[src/rtl/word_render_engine.sv]
// Word render engine: clears a rectangle, draws underscores and a cursor marker,
// then scans revealed glyphs through an external font ROM as a pixel stream.
module word_render_engine #(
  parameter int NUM_LETTERS = 10,
  parameter int GLYPH_W     = 3,
  parameter int GLYPH_H     = 5,
  parameter int PITCH       = 4,
  parameter int ORIGIN_X    = 20,
  parameter int ORIGIN_Y    = 100,
  parameter int CLEAR_W     = 41,
  parameter int CLEAR_H     = 10,
  parameter int COORD_W     = 7
) (
  input  logic                     clock,
  input  logic                     reset,
  input  logic                     start,
  input  logic [8*NUM_LETTERS-1:0] letters,
  input  logic [NUM_LETTERS-1:0]   reveal,
  input  logic [3:0]               cursor_idx,
  input  logic [2:0]               letter_col,
  output logic [7:0]               glyph_code,
  output logic [2:0]               glyph_row,
  input  logic [GLYPH_W-1:0]       glyph_bits,
  output logic [COORD_W-1:0]       x,
  output logic [COORD_W-1:0]       y,
  output logic [2:0]               colour,
  output logic                     plot,
  input  logic                     pix_ready,
  output logic                     busy,
  output logic                     done
);

  localparam int CNT_W  = $clog2(CLEAR_W + CLEAR_H + GLYPH_W + GLYPH_H);
  localparam int SLOT_W = $clog2(NUM_LETTERS + 1);

  localparam logic [CNT_W-1:0]   CLR_W_LAST = CNT_W'(CLEAR_W - 1);
  localparam logic [CNT_W-1:0]   CLR_H_LAST = CNT_W'(CLEAR_H - 1);
  localparam logic [CNT_W-1:0]   GW_LAST    = CNT_W'(GLYPH_W - 1);
  localparam logic [CNT_W-1:0]   GH_LAST    = CNT_W'(GLYPH_H - 1);
  localparam logic [SLOT_W-1:0]  SLOT_LAST  = SLOT_W'(NUM_LETTERS - 1);
  localparam logic [COORD_W-1:0] OX         = COORD_W'(ORIGIN_X);
  localparam logic [COORD_W-1:0] OY         = COORD_W'(ORIGIN_Y);
  localparam logic [COORD_W-1:0] UNDER_Y    = COORD_W'(ORIGIN_Y + GLYPH_H + 1);
  localparam logic [COORD_W-1:0] CURSOR_Y   = COORD_W'(ORIGIN_Y + GLYPH_H + 3);

  typedef enum logic [2:0] {IDLE, CLEAR, UNDER, CURSOR, LETTERS, DONE} state_t;

  state_t                   state;
  state_t                   next_phase;
  logic [8*NUM_LETTERS-1:0] letters_q;
  logic [NUM_LETTERS-1:0]   reveal_q;
  logic [3:0]               cursor_q;
  logic [2:0]               colour_q;
  logic [SLOT_W-1:0]        slot;
  logic [CNT_W-1:0]         cnt_i;
  logic [CNT_W-1:0]         cnt_o;
  logic                     plot_q;
  logic                     letter_bit;
  logic                     adv;
  logic                     last_px;
  logic                     cursor_ok;
  logic                     first_ok;
  logic                     next_ok;
  logic [SLOT_W-1:0]        first_slot;
  logic [SLOT_W-1:0]        next_slot;
  logic [SLOT_W-1:0]        sel_slot;

  function automatic logic [COORD_W-1:0] slot_x(input int s);
    return OX + COORD_W'(s * PITCH);
  endfunction

  // NOTE: during the glyph scan the font answers in the same cycle, so plot is
  // a combinational pick from glyph_bits; every other phase uses the register.
  always_comb begin
    letter_bit = 1'b0;
    for (int c = 0; c < GLYPH_W; c++)
      if (cnt_i == CNT_W'(c)) letter_bit = glyph_bits[GLYPH_W-1-c];
  end

  assign plot      = (state == LETTERS) ? letter_bit : plot_q;
  assign adv       = !plot || pix_ready;
  assign cursor_ok = int'(cursor_q) < NUM_LETTERS;

  // Lowest revealed slot overall, and lowest revealed slot above the current one.
  always_comb begin
    first_ok   = 1'b0;
    first_slot = '0;
    next_ok    = 1'b0;
    next_slot  = '0;
    for (int k = NUM_LETTERS - 1; k >= 0; k--) begin
      if (reveal_q[k]) begin
        first_ok   = 1'b1;
        first_slot = SLOT_W'(k);
        if (k > int'(slot)) begin
          next_ok   = 1'b1;
          next_slot = SLOT_W'(k);
        end
      end
    end
  end

  always_comb begin
    last_px    = 1'b0;
    next_phase = DONE;
    sel_slot   = (state == LETTERS) ? next_slot : first_slot;
    case (state)
      CLEAR: begin
        last_px    = (cnt_i == CLR_H_LAST) && (cnt_o == CLR_W_LAST);
        next_phase = UNDER;
      end
      UNDER: begin
        last_px    = (cnt_i == GW_LAST) && (slot == SLOT_LAST);
        next_phase = cursor_ok ? CURSOR : (first_ok ? LETTERS : DONE);
      end
      CURSOR: begin
        last_px    = (cnt_i == GW_LAST);
        next_phase = first_ok ? LETTERS : DONE;
      end
      LETTERS: begin
        last_px    = (cnt_i == GW_LAST) && (cnt_o == GH_LAST);
        next_phase = next_ok ? LETTERS : DONE;
      end
      default: ;
    endcase
  end

  // NOTE: all state below is updated with non-blocking assignments so every
  // register samples the pre-edge values regardless of statement order.
  always_ff @(posedge clock or posedge reset) begin
    if (reset) begin
      state      <= IDLE;
      letters_q  <= '0;
      reveal_q   <= '0;
      cursor_q   <= '0;
      colour_q   <= '0;
      slot       <= '0;
      cnt_i      <= '0;
      cnt_o      <= '0;
      x          <= '0;
      y          <= '0;
      colour     <= '0;
      plot_q     <= 1'b0;
      glyph_code <= '0;
      glyph_row  <= '0;
      busy       <= 1'b0;
      done       <= 1'b0;
    end else if (state inside {CLEAR, UNDER, CURSOR, LETTERS} && adv && last_px) begin
      state <= next_phase;
      cnt_i <= '0;
      cnt_o <= '0;
      case (next_phase)
        UNDER: begin
          slot   <= '0;
          x      <= OX;
          y      <= UNDER_Y;
          colour <= 3'b111;
        end
        CURSOR: begin
          x      <= slot_x(int'(cursor_q));
          y      <= CURSOR_Y;
          colour <= 3'b100;
        end
        LETTERS: begin
          slot       <= sel_slot;
          x          <= slot_x(int'(sel_slot));
          y          <= OY;
          colour     <= colour_q;
          glyph_code <= letters_q[int'(sel_slot)*8 +: 8];
          glyph_row  <= '0;
        end
        default: begin
          x          <= '0;
          y          <= '0;
          colour     <= '0;
          plot_q     <= 1'b0;
          glyph_code <= '0;
          glyph_row  <= '0;
          busy       <= 1'b0;
          done       <= 1'b1;
        end
      endcase
    end else begin
      case (state)
        IDLE: begin
          if (start) begin
            letters_q <= letters;
            reveal_q  <= reveal;
            cursor_q  <= cursor_idx;
            colour_q  <= letter_col;
            state     <= CLEAR;
            busy      <= 1'b1;
            plot_q    <= 1'b1;
            colour    <= 3'b000;
            x         <= OX;
            y         <= OY;
            cnt_i     <= '0;
            cnt_o     <= '0;
          end
        end
        CLEAR: begin
          if (adv) begin
            if (cnt_i != CLR_H_LAST) begin
              cnt_i <= cnt_i + 1'b1;
              y     <= y + 1'b1;
            end else begin
              cnt_i <= '0;
              cnt_o <= cnt_o + 1'b1;
              y     <= OY;
              x     <= x + 1'b1;
            end
          end
        end
        UNDER: begin
          if (adv) begin
            if (cnt_i != GW_LAST) begin
              cnt_i <= cnt_i + 1'b1;
              x     <= x + 1'b1;
            end else begin
              cnt_i <= '0;
              slot  <= slot + 1'b1;
              x     <= slot_x(int'(slot) + 1);
            end
          end
        end
        CURSOR: begin
          if (adv) begin
            cnt_i <= cnt_i + 1'b1;
            x     <= x + 1'b1;
          end
        end
        LETTERS: begin
          if (adv) begin
            if (cnt_i != GW_LAST) begin
              cnt_i <= cnt_i + 1'b1;
              x     <= x + 1'b1;
            end else begin
              cnt_i     <= '0;
              cnt_o     <= cnt_o + 1'b1;
              x         <= slot_x(int'(slot));
              y         <= y + 1'b1;
              glyph_row <= glyph_row + 1'b1;
            end
          end
        end
        DONE: begin
          state <= IDLE;
          done  <= 1'b0;
        end
        default: state <= IDLE;
      endcase
    end
  end

endmodule

[config.mk]
export PLATFORM = asap7
export DESIGN_NAME = word_render_engine
export DESIGN_NICKNAME = d
export VERILOG_FILES = /design/src/rtl/word_render_engine.sv
export SDC_FILE = /design/constraint.sdc
export NUM_CORES = 1
export LEC_CHECK = 0
export BUFFER_PORTS_ARGS = -buffer_cell BUFx4_ASAP7_75t_R
export CORE_MARGIN = 1
export CORE_UTILIZATION = 40
export CORNER = TC
export DETAILED_ROUTE_END_ITERATION = 10
export PLACE_DENSITY_LB_ADDON = 0.3
export SYNTH_ARGS = -nofsm -noshare
export SYNTH_HDL_FRONTEND = slang
export SYNTH_SLANG_ARGS = --single-unit
export TNS_END_PERCENT = 10
[constraint.sdc]
# times in ps, capacitances in fF
create_clock -name clock -period 530 [get_ports clock]
set_input_delay 79.5 -clock clock [delete_from_list [all_inputs] [get_ports clock]]
set_output_delay 79.5 -clock clock [all_outputs]
set_load 0.5 [all_outputs]
==> results.sh, run 1 <==
export IMPL_status="finished, final reports clean"
export IMPL_coreArea_um2=319
export IMPL_stdcell_count=1310
export IMPL_drc_errors=0
export IMPL_switchingPower_w=0.000727
export IMPL_hold_viol_final=0
export IMPL_critPathArrivalTime_ps=549
export IMPL_die_w_um=19.9
export IMPL_async_flop_share=1.00
export IMPL_grt_util_all_layers=0.0937
export IMPL_end_kind="register"
export IMPL_synth_area_per_cell_um2=0.143
export IMPL_area_growth_syn_to_layout_pct=21.4
export IMPL_nNetsFinal=1270
export IMPL_final_antenna_net_count=0
export IMPL_reg2reg_from="state[1]"
export IMPL_drv_cap=0
export IMPL_dieArea_um2=398
export IMPL_drt_iter0_drc=263
export IMPL_clk_latency_ps=86
export IMPL_cp_max_fo=15
export IMPL_r2r_cells=9
export IMPL_start_util=0.405
export IMPL_io_buffer_count=134
export IMPL_tightest_slew_ps=199
export IMPL_ys_seq_area_frac=0.429
export IMPL_fp_row_count=66
export IMPL_yosys_warnings=1
export IMPL_r2r_slack_ps=45
export IMPL_dp_cells=1279
export IMPL_finish_instance_area_um2=157
export IMPL_dr_pass1_iters=4
export IMPL_cp_num_buf_inv=1
export IMPL_syn_inst=903
export IMPL_via_per_inst=7.49
export IMPL_path_cells="NAND2x1, OR2x2, OA211x2, OR3x1, BUFx3, OA21x2, AOI211x1, OR3x1, AO221x1"
export IMPL_post_cts_resized=0
export IMPL_grt_ovfl_total=0
export IMPL_p_leak_nw=118
export IMPL_drt_wl_total_mm=3.05
export IMPL_cp_required_ps=594
export IMPL_drive_above_1_share=0.362
export IMPL_finalCoreUtilization=0.491
export IMPL_p_per_area_mw_per_mm2=11900
export IMPL_htreeDepth=4
export IMPL_num_vias=9817
export IMPL_startpoint="state[1]"
export IMPL_fp_dieH_um=19.9
export IMPL_cts_clk_slew_worst_paths_ps=16
export IMPL_fmaxAchievable_mhz=2060
export IMPL_worst_ir_drop_vdd_mv=3.41
export IMPL_max_stage_delay_ps=86
export IMPL_synth_area_um2=129
export IMPL_synthDistinctLibCells=42
export IMPL_grt_pass1_wl_mm=4.65
export IMPL_crit_family="simple AND/OR/NAND/NOR gates"
export IMPL_grt_pass1_vias=8723
export IMPL_combPwrFrac=0.487
export IMPL_dp_hpwl_mm=2.31
export IMPL_postCtsSetupBuffers=0
export IMPL_cts_tree="built"
export IMPL_holdBufCountCts=0
export IMPL_setup_violations=0
export IMPL_numCtsBuffers=17
export IMPL_crit_type="register to register"
export IMPL_setup_tns_ps=0
export IMPL_synthFlopType="DFFASRHQNx1"
export IMPL_drv_slew=0
export IMPL_finalCritPeriodShare=0.916
export IMPL_fillers=1624
export IMPL_cts_buffer_depth=2
export IMPL_critical_path_most_common_cell="OR3x1"
export IMPL_ys_ff_latch=146
export IMPL_grt_setup_unrepaired="no"
export IMPL_fin_skew_ps=6.78
export IMPL_start_kind="register"
export IMPL_cts_root_buf="BUFx4"
export IMPL_maxSlewHeadroom=0.378
export IMPL_p_clk_frac=0.161
export IMPL_p_seq_frac=0.352
export IMPL_fin_crit_ps=485
export IMPL_rr_endpoint="glyph_code[4]"
export IMPL_antenna_cells=0
export IMPL_cp_slowest_cell="DFFASRHQNx1"
export IMPL_intPower_w=0.00114
export IMPL_hp_class="input pin to async pin"
export IMPL_wl_per_cell_um=2.32
export IMPL_place_congestion=0.610
export IMPL_p_sw_frac=0.390
export IMPL_grt_max_degree=92
export IMPL_ios=135
export IMPL_cts_sinks=146
export IMPL_place_area_um2=151
==> per-layer routing <==
metal / part of all wire / wire [µm] / GRT usage
M2: 0.37 / 1120 / 0.219
M5: 0.035 / 108 / 0.0261
M6: 0.0016 / 5 / 0
M7: 0 / 0 / 0
M4: 0.099 / 302 / 0.0251
M3: 0.50 / 1510 / 0.188
==> cell usage in the layout (no fill, tap or decap), drive strengths merged, types with 15 or more instances in the layout <==
cell type / instances
BUF: 173
DFFASRHQN: 146
TIEHI: 146
OA21: 145
NAND2: 110
INV: 74
AO21: 65
AND2: 45
AND3: 43
AOI211: 34
OR3: 33
AOI21: 15
==> flip-flops by register name, indices dropped and copies added (netlist names) <==
register,flops
cnt_o,6
y,7
letters_q,80
reveal_q,10
state,3
cnt_i,6
x,7
glyph_row,3
plot_q,1
colour_q,3
cursor_q,4
colour,3
slot,4
done,1
glyph_code,8
==> Yosys cell counts (2+ instances only) <==
cell	instances	area [µm²]
DFFASRHQNx1	146	55.3
OA21x2	145	14.8
NAND2x1	110	9.62
AO21x1	64	5.60
INVx1	64	2.80
BUFx2	45	3.28
AND2x2	44	3.85
AND3x1	43	3.76
AOI211x1	34	5.95
OR3x1	32	2.80
AOI21x1	15	1.75
AND4x1	14	1.43
NOR2x1	14	1.22
OAI21x1	14	1.63
OR2x2	14	1.22
AO221x1	13	1.90
OA211x2	13	1.52
AO32x1	10	1.17
BUFx3	10	0.875
OR4x1	9	0.919
XNOR2x2	9	1.44
AOI22x1	7	1.02
AND5x1	5	0.583
NOR3x1	4	0.642
AO22x1	3	0.394
AOI221x1	2	0.408
BUFx6f	2	0.292
OA22x2	2	0.292
OR5x1	2	0.233
XOR2x2	2	0.321
==> final cells by class <==
class	count	area, µm²	share of cell area
inverter	65	2.90	0.0185
multi-input combinational	634	66.2	0.423
clock buffer	17	3.37	0.0215
timing repair buffer	156	16.0	0.102
tie	146	6.39	0.0408
sequential	146	55.3	0.354
tap	132	3.85	0.0246
clock inverter	14	2.52	0.0161
==> metrics by stage <==
step / hold slack [ps] / setup WS (ps) / power [W]
floorplan: 54.8 / 55.1 / 0.00142
global placement: 57.8 / 61.7 / 0.00156
detailed placement: 58.2 / 52.9 / 0.00157
CTS: 19.4 / 51.1 / 0.00186
global route: 14.1 / 37.3 / 0.00192
finish: 16.0 / 44.6 / 0.00186
==> how the worst max path moves through the flow <==
stage	end	slack, ps	cells after the start
floorplan	cnt_i[0]	55	1
global placement	glyph_code[2]	62	9
global route	glyph_code[1]	37	9
CTS	glyph_code[1]	51	9
detailed placement	glyph_code[1]	53	9
finish	glyph_code[4]	45	9
==> logic make-up after synthesis <==
| group | count (synthesis) | share of synthesized area |
|---|---|---|
| xor+xnor | 11 | 0.0137 |
| other cells | 1 | 0.000339 |
| buf+inv | 122 | 0.0567 |
| simple gates | 295 | 0.209 |
| flops | 146 | 0.429 |
| compound gates | 328 | 0.290 |
==> power by group through the flow <==
stage | sequential (W) | combinational (W) | clock [W]
CTS | 0.000655 | 0.000906 | 0.000303
floorplan | 0.000618 | 0.000799 | 0
detailed placement | 0.000661 | 0.000904 | 0
global route | 0.000663 | 0.000946 | 0.000313
global placement | 0.000662 | 0.000898 | 0
finish | 0.000655 | 0.000908 | 0.000300
Power figures use the tool's default switching activity.
==> run 2: changes to the inputs <==
Settings changed: CELL_PAD_IN_SITES_DETAIL_PLACEMENT set to 0, CELL_PAD_IN_SITES_GLOBAL_PLACEMENT set to 2.
==> run 2 against run 1 <==
Net effect:
- critical path type unchanged
- maximum frequency up 2.9%
- clock-buffer cell count up 5
- non-clock buffer count down 4
- critical endpoint is now glyph_code[3]
- global-route usage increased by 0.51 points
- cell area decreased by 0.71%
- via count down 1.2%
==> results.sh, run 2 (synthesis results as in run 1) <==
export IMPL_status="finished, final reports clean"
export IMPL_cp_max_fo=24
export IMPL_place_ws_ps=65.3
export IMPL_grt_setup_unrepaired="no"
export IMPL_ios=135
export IMPL_clk_latency_ps=87
export IMPL_finalCritPeriodShare=0.890
export IMPL_cts_clk_slew_worst_paths_ps=17
export IMPL_maxSlewHeadroom=0.450
export IMPL_drt_iter0_drc=245
export IMPL_htreeDepth=4
export IMPL_place_congestion=0.580
export IMPL_largest_register="letters_q"
export IMPL_final_antenna_net_count=0
export IMPL_coreArea_um2=319
export IMPL_cts_root_buf="BUFx4"
export IMPL_p_per_area_mw_per_mm2=12100
export IMPL_fillers=1732
export IMPL_cts_tree="built"
export IMPL_crit_type="register to register"
export IMPL_layout_common_cells="DFFASRHQNx1 (146), TIEHIx1 (146), OA21x2 (145)"
export IMPL_fin_skew_ps=6.46
export IMPL_dieArea_um2=398
export IMPL_grt_util_all_layers=0.0988
export IMPL_drc_errors=0
export IMPL_start_kind="register"
export IMPL_grt_pass1_wl_mm=4.84
export IMPL_die_w_um=19.9
export IMPL_hp_class="input pin to register"
export IMPL_area_growth_syn_to_layout_pct=20.6
export IMPL_via_per_inst=7.42
export IMPL_io_buffer_count=134
export IMPL_fmaxAchievable_mhz=2120
export IMPL_critPathArrivalTime_ps=550
export IMPL_setup_violations=0
export IMPL_hold_viol_final=0
export IMPL_fp_dieH_um=19.9
export IMPL_p_leak_nw=117
export IMPL_cts_sinks=146
export IMPL_worst_slack_ps=58.5
export IMPL_dp_hpwl_mm=2.40
export IMPL_fp_row_count=66
export IMPL_start_util=0.405
export IMPL_setup_tns_ps=0
export IMPL_grt_pass1_vias=8781
export IMPL_top_regs="letters_q: 80 flops, reveal_q: 10 flops, glyph_code: 8 flops"
export IMPL_cts_buffer_depth=2
export IMPL_cp_required_ps=609
export IMPL_drv_slew=0
export IMPL_largest_reg_flops=80
export IMPL_drive_above_1_share=0.360
export IMPL_drt_wl_total_mm=3.15
export IMPL_grt_max_degree=65
export IMPL_num_vias=9700
export IMPL_end_kind="register"
export IMPL_drv_cap=0
export IMPL_worst_ir_drop_vdd_mv=3.53
export IMPL_postCtsSetupBuffers=0
export IMPL_numCtsBuffers=17
export IMPL_tightest_slew_ps=176
export IMPL_antenna_cells=0
export IMPL_wl_per_cell_um=2.41
export IMPL_dr_pass1_iters=4
export IMPL_fin_crit_ps=471
export IMPL_post_cts_resized=0
export IMPL_nNetsFinal=1266
export IMPL_holdBufCountCts=0
export IMPL_grt_ovfl_total=0
[run 2: cell count changes in the layout (fill, tap and decap cells not counted), sizes merged]
cell and delta:
CKINVDC -5, BUF +1, INV +1
[run 2: metrics by stage]
stage,cells,instance area [µm²],hold WS (ps),utilization,power (W)
floorplan,1048,135,54.8,-,0.00142
global placement,1275,150,58.3,0.472,0.00157
detailed placement,1275,150,56.6,0.472,0.00157
CTS,1307,155,15.9,0.488,0.00188
global route,1307,155,13.3,0.488,0.00195
finish,1307,155,19.6,0.488,0.00188
[run 2: worst max-delay path: stages, from the launching register on]
cell and delay (ps):
DFFASRHQNx1 90, NAND2x1 37, OR2x2 55, OA211x2 55
NOR3x1 17, BUFx3 38, AND2x4 51, AOI211x1 37
OR3x1 40, AO221x1 31
[run 2: worst paths after layout]
path                            from             to  slack, ps  cells after the start
setup / recovery            state[0]  glyph_code[3]         59                      9
hold / removal             reveal[5]    reveal_q[5]         20                      3
setup reg to reg            state[0]  glyph_code[3]         59                      9
hold reg to reg                 y[6]           y[6]         57                      1
max in group asynchronous      reset  letters_q[13]        362                      3
min in group asynchronous      reset  letters_q[67]         25                      2
[run 2: cell type report]
type / count / area, µm² / share of cell area
clock inverters: 10 / 0.860 / 0.00554
tie cells: 146 / 6.39 / 0.0411
multi-input cells: 634 / 66.2 / 0.426
repair buffers: 152 / 15.5 / 0.100
flip-flops and latches: 146 / 55.3 / 0.356
clock buffers: 22 / 4.33 / 0.0279
well taps: 132 / 3.85 / 0.0248
inverters: 65 / 2.90 / 0.0187
[run 2: layer usage]
metal	track usage	routed length, µm
M3	0.200	1570
M2	0.230	1250
M4	0.0272	237
M6	0	0
M7	0	0
M5	0.0257	95
[run 2: power by group]
part | total [W] | switching [W] | internal [W]
Sequential | 0.000654 | 0.000139 | 0.000515
Combinational | 0.000910 | 0.000441 | 0.000470
Clock | 0.000313 | 0.000136 | 0.000177
Total | 0.00188 | 0.000716 | 0.00116
==> run 3: changes to the inputs <==
Clock period 530 ps to 500 ps, I/O delays scaled along.
==> run 3 against run 2 <==
Net effect:
- clock skew shrank 0.41 ps
- die area did not move
- non-clock buffer count rose by 4
- sequential share of layout area decreased by 0.11 points
- critical path type unchanged
- largest power group unchanged
==> results.sh, run 3 (synthesis results as in run 1) <==
export IMPL_status="finished, final reports clean"
export IMPL_coreArea_um2=319
export IMPL_fillers=1707
export IMPL_ios=135
export IMPL_hold_viol_final=0
export IMPL_crit_type="register to register"
export IMPL_via_per_inst=7.29
export IMPL_place_congestion=0.575
export IMPL_crit_family="simple AND/OR/NAND/NOR gates"
export IMPL_cts_root_buf="BUFx4"
export IMPL_cp_slowest_cell="DFFASRHQNx1"
export IMPL_grt_pass1_wl_mm=4.81
export IMPL_combPwrFrac=0.490
export IMPL_p_leak_nw=118
export IMPL_area_growth_syn_to_layout_pct=21.0
export IMPL_grt_setup_unrepaired="no"
export IMPL_fin_crit_ps=449
export IMPL_drv_slew=0
export IMPL_cts_clk_slew_worst_paths_ps=16
export IMPL_register_area_um2=55.3
export IMPL_fp_dieH_um=19.9
export IMPL_cts_tree="built"
export IMPL_clk_latency_ps=86
export IMPL_drv_cap=0
export IMPL_critical_path_most_common_cell="AND4x1"
export IMPL_top_regs="letters_q: 80 flops, reveal_q: 10 flops, glyph_code: 8 flops"
export IMPL_num_vias=9552
export IMPL_p_seq_frac=0.344
export IMPL_start_util=0.405
export IMPL_cp_num_buf_inv=1
export IMPL_fp_row_count=66
export IMPL_drive_above_1_share=0.362
export IMPL_fin_skew_ps=6.05
export IMPL_setup_tns_ps=0
export IMPL_post_cts_resized=0
export IMPL_startpoint="cnt_i[0]"
export IMPL_grt_pass1_vias=8829
export IMPL_dieArea_um2=398
export IMPL_dr_pass1_iters=4
export IMPL_grt_ovfl_total=0
export IMPL_finalCritPeriodShare=0.899
export IMPL_cts_sinks=146
export IMPL_start_kind="register"
export IMPL_worst_ir_drop_vdd_mv=3.18
export IMPL_layout_common_cells="DFFASRHQNx1 (146), TIEHIx1 (146), OA21x2 (145)"
export IMPL_numCtsBuffers=17
export IMPL_hp_class="input pin to register"
export IMPL_intPower_w=0.00125
export IMPL_maxSlewHeadroom=0.232
export IMPL_max_stage_delay_ps=89
export IMPL_setup_violations=0
export IMPL_io_buffer_count=134
export IMPL_r2r_slack_ps=51
export IMPL_postCtsSetupBuffers=0
export IMPL_drt_iter0_drc=265
export IMPL_r2r_cells=8
export IMPL_antenna_cells=0
export IMPL_reg2reg_from="cnt_i[0]"
export IMPL_cp_max_fo=11
export IMPL_critical_path_cell_count=8
export IMPL_holdBufCountCts=0
export IMPL_largest_reg_flops=80
export IMPL_cts_buffer_depth=2
export IMPL_place_ws_ps=62.7
export IMPL_end_kind="register"
export IMPL_grt_max_degree=148
export IMPL_drc_errors=0
export IMPL_drt_wl_total_mm=3.13
export IMPL_worst_slack_ps=50.6
export IMPL_p_sw_frac=0.376
export IMPL_final_antenna_net_count=0
export IMPL_htreeDepth=4
export IMPL_die_w_um=19.9
export IMPL_cp_required_ps=566
export IMPL_tightest_slew_ps=246
export IMPL_rr_endpoint="cnt_o[5]"
export IMPL_p_clk_frac=0.166
export IMPL_wl_per_cell_um=2.39
export IMPL_multiInputGateArea_um2=66.2
export IMPL_path_cells="INVx2, AND4x1, AND5x2, NOR3x1, OR3x2, AOI221x1, AND4x1, OA21x2"
export IMPL_switchingPower_w=0.000751
export IMPL_largest_register="letters_q"
export IMPL_nNetsFinal=1270
export IMPL_crit_path_end="cnt_o[5]"
export IMPL_critPathArrivalTime_ps=515
export IMPL_grt_util_all_layers=0.0979
export IMPL_p_per_area_mw_per_mm2=12800
export IMPL_fmaxAchievable_mhz=2230
export IMPL_dp_hpwl_mm=2.35
## run 3: layer usage
| metal | GRT usage | routed length, µm | up-vias |
|---|---|---|---|
| M4 | 0.0271 | 269 | 98 |
| M1 | - | - | 3573 |
| M2 | 0.220 | 1160 | 5370 |
| M3 | 0.203 | 1590 | 511 |
| M5 | 0.0281 | 108 | 0 |
| M7 | 0 | 0 | - |
| M6 | 0 | 0 | 0 |
## run 3: final cells by class
class / count / share of cell area
inverters: 65 / 0.0186
multi-input cells: 634 / 0.425
tie cells: 146 / 0.0410
well taps: 132 / 0.0247
clock buffers: 26 / 0.0303
flip-flops and latches: 146 / 0.355
clock inverters: 6 / 0.00318
repair buffers: 156 / 0.103
## run 3: worst min-delay path by stage
stage / slack [ps] / cells after the start / start / end
floorplan: 55 / 1 / y[6] / y[6]
global placement: 57 / 1 / y[6] / y[6]
detailed placement: 57 / 1 / y[6] / y[6]
CTS: 12 / 3 / reveal[5] / reveal_q[5]
global route: 11 / 3 / reveal[5] / reveal_q[5]
finish: 16 / 3 / reveal[5] / reveal_q[5]
## run 3: tightest hold or removal path, delay by kind of cell
family / cells / cell delay [ps]
AO/OA/AOI/OAI: 1 / 8
AND/OR/NAND/NOR: 1 / 11
buffers and inverters: 1 / 22
## run 3: through the flow
| stage | util | hold slack [ps] | power [W] | area (µm²) | instances |
|---|---|---|---|---|---|
| 6_report | 0.489 | 16.1 | 0.00200 | 156 | 1311 |
| 5_1_grt | 0.489 | 10.6 | 0.00207 | 156 | 1311 |
| 4_1_cts | 0.489 | 12.1 | 0.00201 | 156 | 1311 |
| 3_5_place_dp | 0.473 | 57.1 | 0.00167 | 151 | 1279 |
| 3_3_place_gp | 0.473 | 56.9 | 0.00167 | 151 | 1279 |
| 2_1_floorplan | - | 54.8 | 0.00150 | 135 | 1048 |
## run 3: power by group through the flow
stage                     registers (W)  logic (W)  clock network [W]
after floorplan                0.000655   0.000847                  0
after global placement         0.000697   0.000974                  0
after detailed placement       0.000695   0.000978                  0
after CTS                      0.000689   0.000980           0.000337
after global routing           0.000698    0.00102           0.000348
final                          0.000688   0.000979           0.000332
